===== src/rtl/sweeper_pkg.sv =====
// Shared types and helpers for the truth-table sweeper: state encoding, width helpers
// and common 3-input truth-table codes.
package sweeper_pkg;

    typedef enum logic [1:0] {
        IDLE = 2'd0,
        RUN  = 2'd1,
        DONE = 2'd2
    } sweep_state_e;

    function automatic int unsigned clog2(input int unsigned v);
        int unsigned r;
        r = 0;
        for (int i = 0; i < 32; i++) begin
            if ((64'd1 << i) < 64'(v)) r = i + 1;
        end
        return r;
    endfunction

    function automatic int unsigned tt_w(input int unsigned n);
        return 32'd1 << n;
    endfunction

    // Truth-table codes, combination 000 in the MSB.
    localparam logic [7:0] WOLF_B4  = 8'hB4;
    localparam logic [7:0] WOLF_A4  = 8'hA4;
    localparam logic [7:0] WOLF_96  = 8'h96;
    localparam logic [7:0] WOLF_E8  = 8'hE8;
    localparam logic [7:0] WOLF_80  = 8'h80;
    localparam logic [7:0] WOLF_FE  = 8'hFE;

endpackage


===== src/rtl/sweep_sync2.sv =====
// Two-flop synchronizer for the gate output when it is not synchronous to clk.
module sweep_sync2 (
    input  logic clk,
    input  logic rst_n,
    input  logic d_i,
    output logic q_o
);

    logic meta_q, sync_q;

    always_ff @(posedge clk or negedge rst_n) begin
        if (!rst_n) begin
            meta_q <= 1'b0;
            sync_q <= 1'b0;
        end else begin
            meta_q <= d_i;
            sync_q <= meta_q;
        end
    end

    assign q_o = sync_q;

endmodule


===== src/rtl/truth_table_sweeper.sv =====
// Steps a combinational gate through every input combination and assembles its truth table.
// Optional `SWEEP_SYNC_EN: synchronize dut_out through sweep_sync2 before sampling.
module truth_table_sweeper
    import sweeper_pkg::*;
#(
    parameter int unsigned          N_IN          = 3,
    parameter int unsigned          SETTLE_CYCLES = 4,
    parameter logic [tt_w(N_IN)-1:0] EXPECTED     = WOLF_B4
) (
    input  logic                  clk,
    input  logic                  rst_n,
    input  logic                  start,
    input  logic                  abort,
    output logic [N_IN-1:0]       in_vec,
    input  logic                  dut_out,
    output logic                  busy,
    output logic                  done,
    output logic [tt_w(N_IN)-1:0] table_out,
    output logic                  valid,
    output logic                  match
);

    localparam int unsigned TW = tt_w(N_IN);
    localparam int unsigned IW = N_IN + 1;
    localparam int unsigned CW = clog2(SETTLE_CYCLES) + 1;

    localparam logic [CW-1:0] CNT_RELOAD = CW'(SETTLE_CYCLES - 1);
    localparam logic [IW-1:0] IDX_LAST   = IW'(TW - 1);

    if (SETTLE_CYCLES < 1) begin : g_bad_settle
        $error("SETTLE_CYCLES must be at least 1");
    end

    logic sample_bit;

`ifdef SWEEP_SYNC_EN
    // Two synchronizer stages plus one settle cycle before the sample is trustworthy.
    if (SETTLE_CYCLES < 3) begin : g_bad_sync_settle
        $error("SETTLE_CYCLES must be at least 3 with SWEEP_SYNC_EN");
    end

    sweep_sync2 u_sync (
        .clk   (clk),
        .rst_n (rst_n),
        .d_i   (dut_out),
        .q_o   (sample_bit)
    );
`else
    assign sample_bit = dut_out;
`endif

    sweep_state_e    state_q, state_d;
    logic [IW-1:0]   idx_q, idx_d;
    logic [CW-1:0]   cnt_q, cnt_d;
    logic [TW-1:0]   shadow_q, shadow_d;
    logic [TW-1:0]   table_q, table_d;
    logic            valid_q, valid_d;
    logic            match_q, match_d;
    logic [N_IN-1:0] bit_pos;

    // Combination idx lands at bit TW-1-idx, i.e. the bitwise complement of idx.
    assign bit_pos = ~idx_q[N_IN-1:0];

    always_comb begin
        state_d  = state_q;
        idx_d    = idx_q;
        cnt_d    = cnt_q;
        shadow_d = shadow_q;
        table_d  = table_q;
        valid_d  = valid_q;
        match_d  = match_q;
        unique case (state_q)
            IDLE: begin
                if (!abort && start) begin
                    state_d  = RUN;
                    idx_d    = '0;
                    cnt_d    = CNT_RELOAD;
                    shadow_d = '0;
                    valid_d  = 1'b0;
                    match_d  = 1'b0;
                end
            end
            RUN: begin
                if (abort) begin
                    state_d = IDLE;
                end else if (cnt_q != '0) begin
                    cnt_d = cnt_q - 1'b1;
                end else begin
                    shadow_d[bit_pos] = sample_bit;
                    if (idx_q == IDX_LAST) begin
                        // Publish together with the final sample so results coincide with done.
                        state_d = DONE;
                        table_d = shadow_d;
                        valid_d = 1'b1;
                        match_d = (shadow_d == EXPECTED);
                    end else begin
                        idx_d = idx_q + 1'b1;
                        cnt_d = CNT_RELOAD;
                    end
                end
            end
            DONE:    state_d = IDLE;
            default: state_d = IDLE;
        endcase
    end

    always_ff @(posedge clk or negedge rst_n) begin
        if (!rst_n) begin
            state_q  <= IDLE;
            idx_q    <= '0;
            cnt_q    <= '0;
            shadow_q <= '0;
            table_q  <= '0;
            valid_q  <= 1'b0;
            match_q  <= 1'b0;
        end else begin
            state_q  <= state_d;
            idx_q    <= idx_d;
            cnt_q    <= cnt_d;
            shadow_q <= shadow_d;
            table_q  <= table_d;
            valid_q  <= valid_d;
            match_q  <= match_d;
        end
    end

    assign busy      = (state_q == RUN);
    assign done      = (state_q == DONE);
    assign in_vec    = busy ? idx_q[N_IN-1:0] : '0;
    assign table_out = table_q;
    assign valid     = valid_q;
    assign match     = match_q;

endmodule


===== config.mk =====
export PLATFORM = asap7
export DESIGN_NAME = truth_table_sweeper
export DESIGN_NICKNAME = d
export VERILOG_FILES = /design/src/rtl/sweeper_pkg.sv /design/src/rtl/sweep_sync2.sv /design/src/rtl/truth_table_sweeper.sv
export SDC_FILE = /design/constraint.sdc
export NUM_CORES = 1
export LEC_CHECK = 0
export BUFFER_PORTS_ARGS = -buffer_cell BUFx2_ASAP7_75t_R
export CORE_MARGIN = 1
export CORE_UTILIZATION = 40
export CORNER = BC
export CTS_CLUSTER_SIZE = 28
export DETAILED_ROUTE_END_ITERATION = 10
export SLEW_MARGIN = 20
export SYNTH_ARGS = -nofsm -noshare
export SYNTH_HDL_FRONTEND = slang
export SYNTH_SLANG_ARGS = --single-unit

===== constraint.sdc =====
# times in ps, capacitances in fF
create_clock -name clk -period 184 [get_ports clk]
set_input_delay 27.6 -clock clk [delete_from_list [all_inputs] [get_ports clk]]
set_output_delay 27.6 -clock clk [all_outputs]
set_load 5 [all_outputs]

== Word level (Yosys, flattened, before mapping) ==
Index checks and enable logic that the tools add are counted.
W data, S select, Z words.

* Add/sub/neg operators: 2
* $lt $le $gt $ge: 2
* Eq/ne operators: 12
* Mux-type cells: 32
* Bitwise operators: 3
* Reductions and logical operators: 12

{| class="wikitable"
|+ Operator list
! operator !! count
|-
| $mux W8 || 3
|-
| $mux W4 || 4
|-
| $pmux W8 S2 || 1
|-
| $mux W3 || 5
|-
| $reduce_and A4 Y1 || 3
|-
| $reduce_and A5 Y1 || 2
|-
| $bwmux W8 || 1
|-
| $eq A8 B8 Y1 const B || 1
|-
| $mux W1 || 8
|-
| $mux W2 || 4
|-
| $ne A2 B2 Y1 const B || 4
|-
| $pmux W4 S2 || 1
|-
| $ne A3 B3 Y1 const B || 2
|-
| $pmux W3 S2 || 1
|-
| $add A4 B1 Y4 const B || 1
|-
| $eq A4 B3 Y1 const B || 1
|-
| $lt A3 B4 Y1 const B || 1
|-
| $pmux W1 S2 || 2
|-
| $pmux W2 S2 || 1
|-
| $demux W1 S3 || 1
|-
| $ge A3 B1 Y1 const B || 1
|-
| $ne A3 B2 Y1 const B || 1
|-
| $not A3 Y3 || 1
|-
| $reduce_and A3 Y1 || 1
|-
| other kinds (10) || 12
|}

* Register bits after elaboration: 27
* Output and inout port bits: 15
* Logic and storage cells: 70

== Longest topological paths before layout ==
Gate-level depths: netlist of run 1.

* Depth in word-level cells: 11
* Depth in mapped cells: 7
* Mapped depth without buffers: 6

== Worst setup path after synthesis of run 1 ==
No wires, ideal clock.

* Path kind: register to register
* Start: register state_q[0]
* End: register table_q[1] (netlist: table_out[1])
* Arrival time: 178.8 ps
* Required time: 169.3 ps
* Setup slack: -9.4 ps
* Cell stages (with the launch flop): 7
* Buffers on the path: 1
* Period minus slack after synthesis: 193.4 ps
* Path through: DFFASRHQNx1 INVx3 NAND2x1 OR5x1 BUFx3 NAND2x1 OA21x2

* Longest elaborated chain between the ends: 2

{| class="wikitable"
|+ Ends and longest elaborated chain
! element !! RTL line !! text
|-
| from (decl) || truth_table_sweeper.sv:52 || <nowiki>sweep_state_e state_q, state_d;</nowiki>
|-
| from (signal assigned) || truth_table_sweeper.sv:117 || <nowiki>state_q <= state_d;</nowiki>
|-
| $eq A2 B1 Y1 || truth_table_sweeper.sv:72 || <nowiki>unique case (state_q)</nowiki>
|-
| $reduce_and A4 Y1 (no source line) || - ||
|-
| to (signal assigned) || truth_table_sweeper.sv:121 || <nowiki>table_q <= table_d;</nowiki>
|-
| to (decl) || truth_table_sweeper.sv:56 || <nowiki>logic [TW-1:0] table_q, table_d;</nowiki>
|}

No other way between the ends.
A chain may end at the register's enable or synchronous reset.

== Final worst setup path of run 1 ==
* Start: register state_q[1]
* End: output in_vec[1]

* Longest elaborated chain between the ends: 2

{| class="wikitable"
|+ Ends and longest elaborated chain
! element !! RTL line !! text
|-
| $eq A2 B1 Y1 || truth_table_sweeper.sv:127 || <nowiki>assign busy = (state_q == RUN);</nowiki>
|-
| $mux W3 || truth_table_sweeper.sv:129 || <nowiki>assign in_vec = busy ? idx_q[N_IN-1:0] : '0;</nowiki>
|-
| to (decl) || truth_table_sweeper.sv:14 || <nowiki>output logic [N_IN-1:0] in_vec,</nowiki>
|}

No other way between the ends.

==> flow_summary.toml, run 1 <==
[clock_tree]
clockBufferDepth = 2
cts.htree.levels = 1
cts_tree = "built"
clock_latency_ps = 38
cts_buffers = 3
cts-root-buf = "BUFx2"
cts_sinks = 27
clkTransAtPathRegs_ps = 33

[detailed_routing]
viasPerCell = 5.99
wl_per_cell_um = 1.53
vias = 1810
m4_length_um = 37
drtPass1Iterations = 2
wl_m2_um = 178
antenna_left = 0
dr_wl_m3_um = 231
drt_first_iter_violations = 21
drc = 0
wl_um = 462

[finish]
final_common_cell = "BUFx3"
drive_gt1_frac = 0.411
area_growth_pct = 35.7
mostFrequentLayoutCells = "BUFx3, DFFASRHQNx1, TIEHIx1"
multiInputGateArea_um2 = 10.5
seqCellArea_um2 = 10.2
n_fill_cell = 287
final_nets = 254
n_antenna_cell = 0

[sta]
fin_skew_ps = 3.38
max_freq_mhz = 5350
worst_pin_slew_ps = 97.2
final_max_slew_viol_count = 0
period_share = 1.02
timing.final.ws_setup_ps = -2.88
whs_ps = 6.49
setup_viol = 8
rsz0062_at_grt = "yes"
hold_viol = 0
fin_crit_ps = 187
setup_tns_ps = -11.5
maxSlewHeadroom = 0.696

[logic_synthesis]
ys_types = 27
yosysSeqAreaShare = 0.453
synth_area_leaders = "DFFASRHQNx1, AO21x1, OA21x2, INVx1, AND3x1"
synth_area_leader_cell = "DFFASRHQNx1"
yosysTopAreaCellShare = 0.453
ys_warn_count = 1
synthCells = 165
avgSynthCellArea_um2 = 0.137
syn-cell-area_um2 = 22.6
ys_seq_elements = 27

[global_routing]
grt_pass1_vias = 1665
track_usage = 0.0649
grt_remaining_overflow = 0
grt_max_degree = 28
grt_pass1_wl_um = 758

[die]
coreArea_um2 = 54.3
start_util = 0.416
die_h_um = 9.51
rows = 27
die_area_um2 = 90.5
ios = 20
die_w_um = 9.51

[outcome]
violations = "negative setup slack"
status = "finished with violations"

[worst_setup_path]
worstReg2RegStart = "state_q[0]$_DFFE_PN0P_"
end_kind = "output port"
r2r_slack_ps = -1
start_kind = "flop"
crit_type = "reg2out"
arrival_ps = 159
r2r-end = "table_out[1]$_DFFE_PN0P_"
worstPathRequired_ps = 156
critPathMaxFanout = 4
ff2ff_path_depth = 7

[power]
cellLeakagePower_nw = 17.8
power_uw = 613
powerDensity_mw_per_mm2 = 20000
ir_worst_vdd_v = 0.00493

[flow_run]
cap_violations = 0

[hold_path]
hp-class = "in2async"

[placement]
io_buffers = 19
gp_congestion = 0.520
place_hpwl_um = 336
cell families (layout without fill, tap and decap cells):
family	Yosys count	count (layout)	share of synthesized area
buf+inv	33	90	0.0846
other cells	1	27	0.00194
compound gates	49	49	0.229
simple gates	55	55	0.232
flops	27	27	0.453
final cells by class:
cell class,instances,share of cell area
multi-input cells,104,0.343
flip-flops and latches,27,0.334
repair buffers,62,0.186
well taps,54,0.0514
tie cells,27,0.0385
inverters,24,0.0371
clock buffers,4,0.00951
metrics by stage:
stage	utilization	std cells	setup WS (ps)	area, µm²
after floorplan	-	191	-5.56	23.8
after CTS	0.553	297	-2.21	30.0
after global routing	0.564	302	-5.91	30.6
final	0.564	302	-2.88	30.6
after global placement	0.518	279	1.62	28.1
after detailed placement	0.518	279	-0.383	28.1
critical path: stages (launching register included):
cell         delay, ps
DFFASRHQNx1         54
BUFx3               19
BUFx6f              12
AND3x1              18
BUFx3               17
synthesized netlist by cell type (all sizes together):
cell       count
OA211          6
OAI22          1
AND5           1
AND2           8
AO21          15
AND3          10
AOI21          6
DFFASRHQN     27
OA22           1
AO32           1
NAND3          2
OR3            9
OAI21          7
BUF            9
OA21          12
AND4           7
OR4            2
NOR3           1
INV           24
NAND2          9
NOR2           5
TIEHI          1
OR5            1
how the worst max path moves through the flow:
stage	slack, ps	cells after the start	startpoint	end
3_3_place_gp	2	6	idx_q[0]$_DFFE_PN0P_	match$_DFFE_PN0P_
4_1_cts	-2	4	state_q[1]$_DFFE_PN0P_	in_vec[1]
6_report	-3	4	state_q[1]$_DFFE_PN0P_	in_vec[1]
3_5_place_dp	-0.4	6	idx_q[0]$_DFFE_PN0P_	match$_DFFE_PN0P_
2_1_floorplan	-6	5	idx_q[0]$_DFFE_PN0P_	table_out[1]$_DFFE_PN0P_
5_1_grt	-6	4	state_q[1]$_DFFE_PN0P_	in_vec[1]
registers in the layout, summed over array words and instances, names as in the netlist:
register	flops
state_q	2
valid	1
shadow_q	8
table_out	8
match	1
cnt_q	3
idx_q	4
timing repair:
item,4_1_cts,5_1_grt
endpoints found under the setup margin,6,23
hold buffers,1,0
pin swaps,8,6
endpoints found under the hold margin,8,0
resized for setup,14,5
setup buffers,13,5
per-layer routing:
layer | vias up | part of all wire | track usage
M1 | 704 | - | -
M2 | 991 | 0.39 | 0.145
M3 | 100 | 0.50 | 0.134
M4 | 15 | 0.080 | 0.0161
M5 | 0 | 0.030 | 0.0202
M6 | 0 | 0 | 0
M7 | - | 0 | 0
power by group:
| group | leakage (nW) | internal [mW] | switching, mW |
|---|---|---|---|
| logic | 14.6 | 0.158 | 0.153 |
| clock network | 0.174 | 0.0293 | 0.0666 |
| registers | 2.98 | 0.186 | 0.0191 |
| total | 17.8 | 0.373 | 0.239 |
Note: power is estimated with default switching activity, not from simulation.
==> run 2: changes to the inputs <==
- PLACE_DENSITY_LB_ADDON: default -> 0.2
==> flow_summary.toml, run 2 (same netlist as run 1, synthesis figures left out) <==
[placement]
io_buffers = 19
gp_congestion = 0.503
post_dp_cell_area_um2 = 28.0
place_hpwl_um = 333

[sta]
period_share = 1.04
setup_tns_ps = -75.9
setup_viol = 18
final_max_slew_viol_count = 0
rsz0062_at_grt = "yes"
timing.final.ws_setup_ps = -8.18
max_freq_mhz = 5200
hold_viol = 0
fin_skew_ps = 4.07
maxSlewHeadroom = 0.727
worst_pin_slew_ps = 87.5
fin_crit_ps = 192

[worst_setup_path]
path_common_cell = "AO21x1"
crit_chain = "BUFx3 > AND4x1 > AO21x1 > OA211x2 > AND5x1 > AO21x1"
r2r_slack_ps = -8
crit_family = "flip-flops"
slowest_delay_ps = 53
end_kind = "flop"
r2r-end = "match$_DFFE_PN0P_"
crit_buf_inv = 1
worstPathRequired_ps = 210
critPathMaxFanout = 10
start_kind = "flop"
arrival_ps = 218
crit_type = "reg2reg"
critPathSlowestCell = "DFFASRHQNx1"
ff2ff_path_depth = 6
worstReg2RegStart = "idx_q[0]$_DFFE_PN0P_"

[detailed_routing]
wl_per_cell_um = 1.55
drtPass1Iterations = 2
viasPerCell = 5.98
vias = 1788
wl_um = 462
m4_length_um = 31
drt_first_iter_violations = 50
drc = 0
dr_wl_m3_um = 233
wl_m2_um = 188
antenna_left = 0

[clock_tree]
clkTransAtPathRegs_ps = 33
cts-root-buf = "BUFx2"
cts_sinks = 27
clockBufferDepth = 2
cts_buffers = 3
clock_latency_ps = 39
cts_tree = "built"
cts.htree.levels = 1

[hold_path]
hp-class = "in2async"

[global_routing]
track_usage = 0.0652
grt_max_degree = 28
grt_pass1_wl_um = 761
grt_remaining_overflow = 0
grt_pass1_vias = 1674

[die]
coreArea_um2 = 54.3
ios = 20
die_area_um2 = 90.5
rows = 27
die_w_um = 9.51
start_util = 0.416
die_h_um = 9.51

[outcome]
violations = "negative setup slack"
status = "finished with violations"

[finish]
stdcell_area_um2 = 30.4
finalCoreUtilization = 0.560
final_nets = 251
area_growth_pct = 34.6
n_antenna_cell = 0
n_fill_cell = 323
drive_gt1_frac = 0.396
mostFrequentLayoutCells = "BUFx3, DFFASRHQNx1, TIEHIx1"
final_common_cell = "BUFx3"

[flow_run]
cap_violations = 0

[power]
ir_worst_vdd_v = 0.00517
cellLeakagePower_nw = 17.7
powerDensity_mw_per_mm2 = 20800
power_uw = 631
-- run 2: metrics by stage --
stage / worst slack, ps / hold WS (ps) / instances
final: -8.18 / 8.91 / 299
after global routing: -11.9 / 9.59 / 299
after CTS: -7.64 / 10.3 / 296
after detailed placement: -4.14 / 38.5 / 277
after global placement: -0.896 / 38.1 / 277
after floorplan: -5.56 / 10.7 / 191
-- run 2: worst reg2reg max path: cells and delay by family (launching register included) --
kind | cells | stage delay (ps)
flip-flops | 1 | 53
AND/OR/NAND/NOR | 2 | 53
AO/OA/AOI/OAI | 3 | 49
buffers and inverters | 1 | 25
-- run 2: what timing repair did --
action / 4_1_cts / 5_1_grt
endpoints found under the hold margin: 26 / 0
endpoints found under the setup margin: 11 / 24
pin swaps: 6 / 9
cloned: 0 / 0
hold buffers: 1 / 0
resized for setup: 11 / 7
setup buffers: 15 / 3
-- run 2: final cells by class --
cell class	instances	area (µm²)	area share
Sequential cell	27	10.2	0.337
Timing Repair Buffer	59	5.35	0.176
Tie cell	27	1.18	0.0388
Inverter	24	1.15	0.0379
Tap cell	54	1.57	0.0518
Clock buffer	4	0.452	0.0149
Multi-Input combinational cell	104	10.5	0.344
-- run 2: layer usage --
layer / track usage / up-vias / part of all wire
M2: 0.146 / 1005 / 0.41
M7: 0 / - / 0
M3: 0.137 / 75 / 0.50
M1: - / 698 / -
M5: 0.0154 / 0 / 0.019
M4: 0.0175 / 10 / 0.067
M6: 0 / 0 / 0
-- run 2: worst max path at each step --
stage                               startpoint                       end  slack (ps)  cells past startpoint
after global routing      idx_q[0]$_DFFE_PN0P_         match$_DFFE_PN0P_         -12                      6
after CTS                 idx_q[0]$_DFFE_PN0P_                 in_vec[0]          -8                      4
after global placement    idx_q[2]$_DFFE_PN0P_         match$_DFFE_PN0P_        -0.9                      6
after detailed placement  idx_q[2]$_DFFE_PN0P_         match$_DFFE_PN0P_          -4                      6
after floorplan           idx_q[0]$_DFFE_PN0P_  table_out[1]$_DFFE_PN0P_          -6                      5
final                     idx_q[0]$_DFFE_PN0P_         match$_DFFE_PN0P_          -8                      6
-- run 2: power by group --
group	leakage (nW)	internal, mW	switching (mW)
Combinational	14.3	0.147	0.153
Sequential	2.98	0.186	0.0180
Clock	0.359	0.0596	0.0679
Total	17.7	0.393	0.238
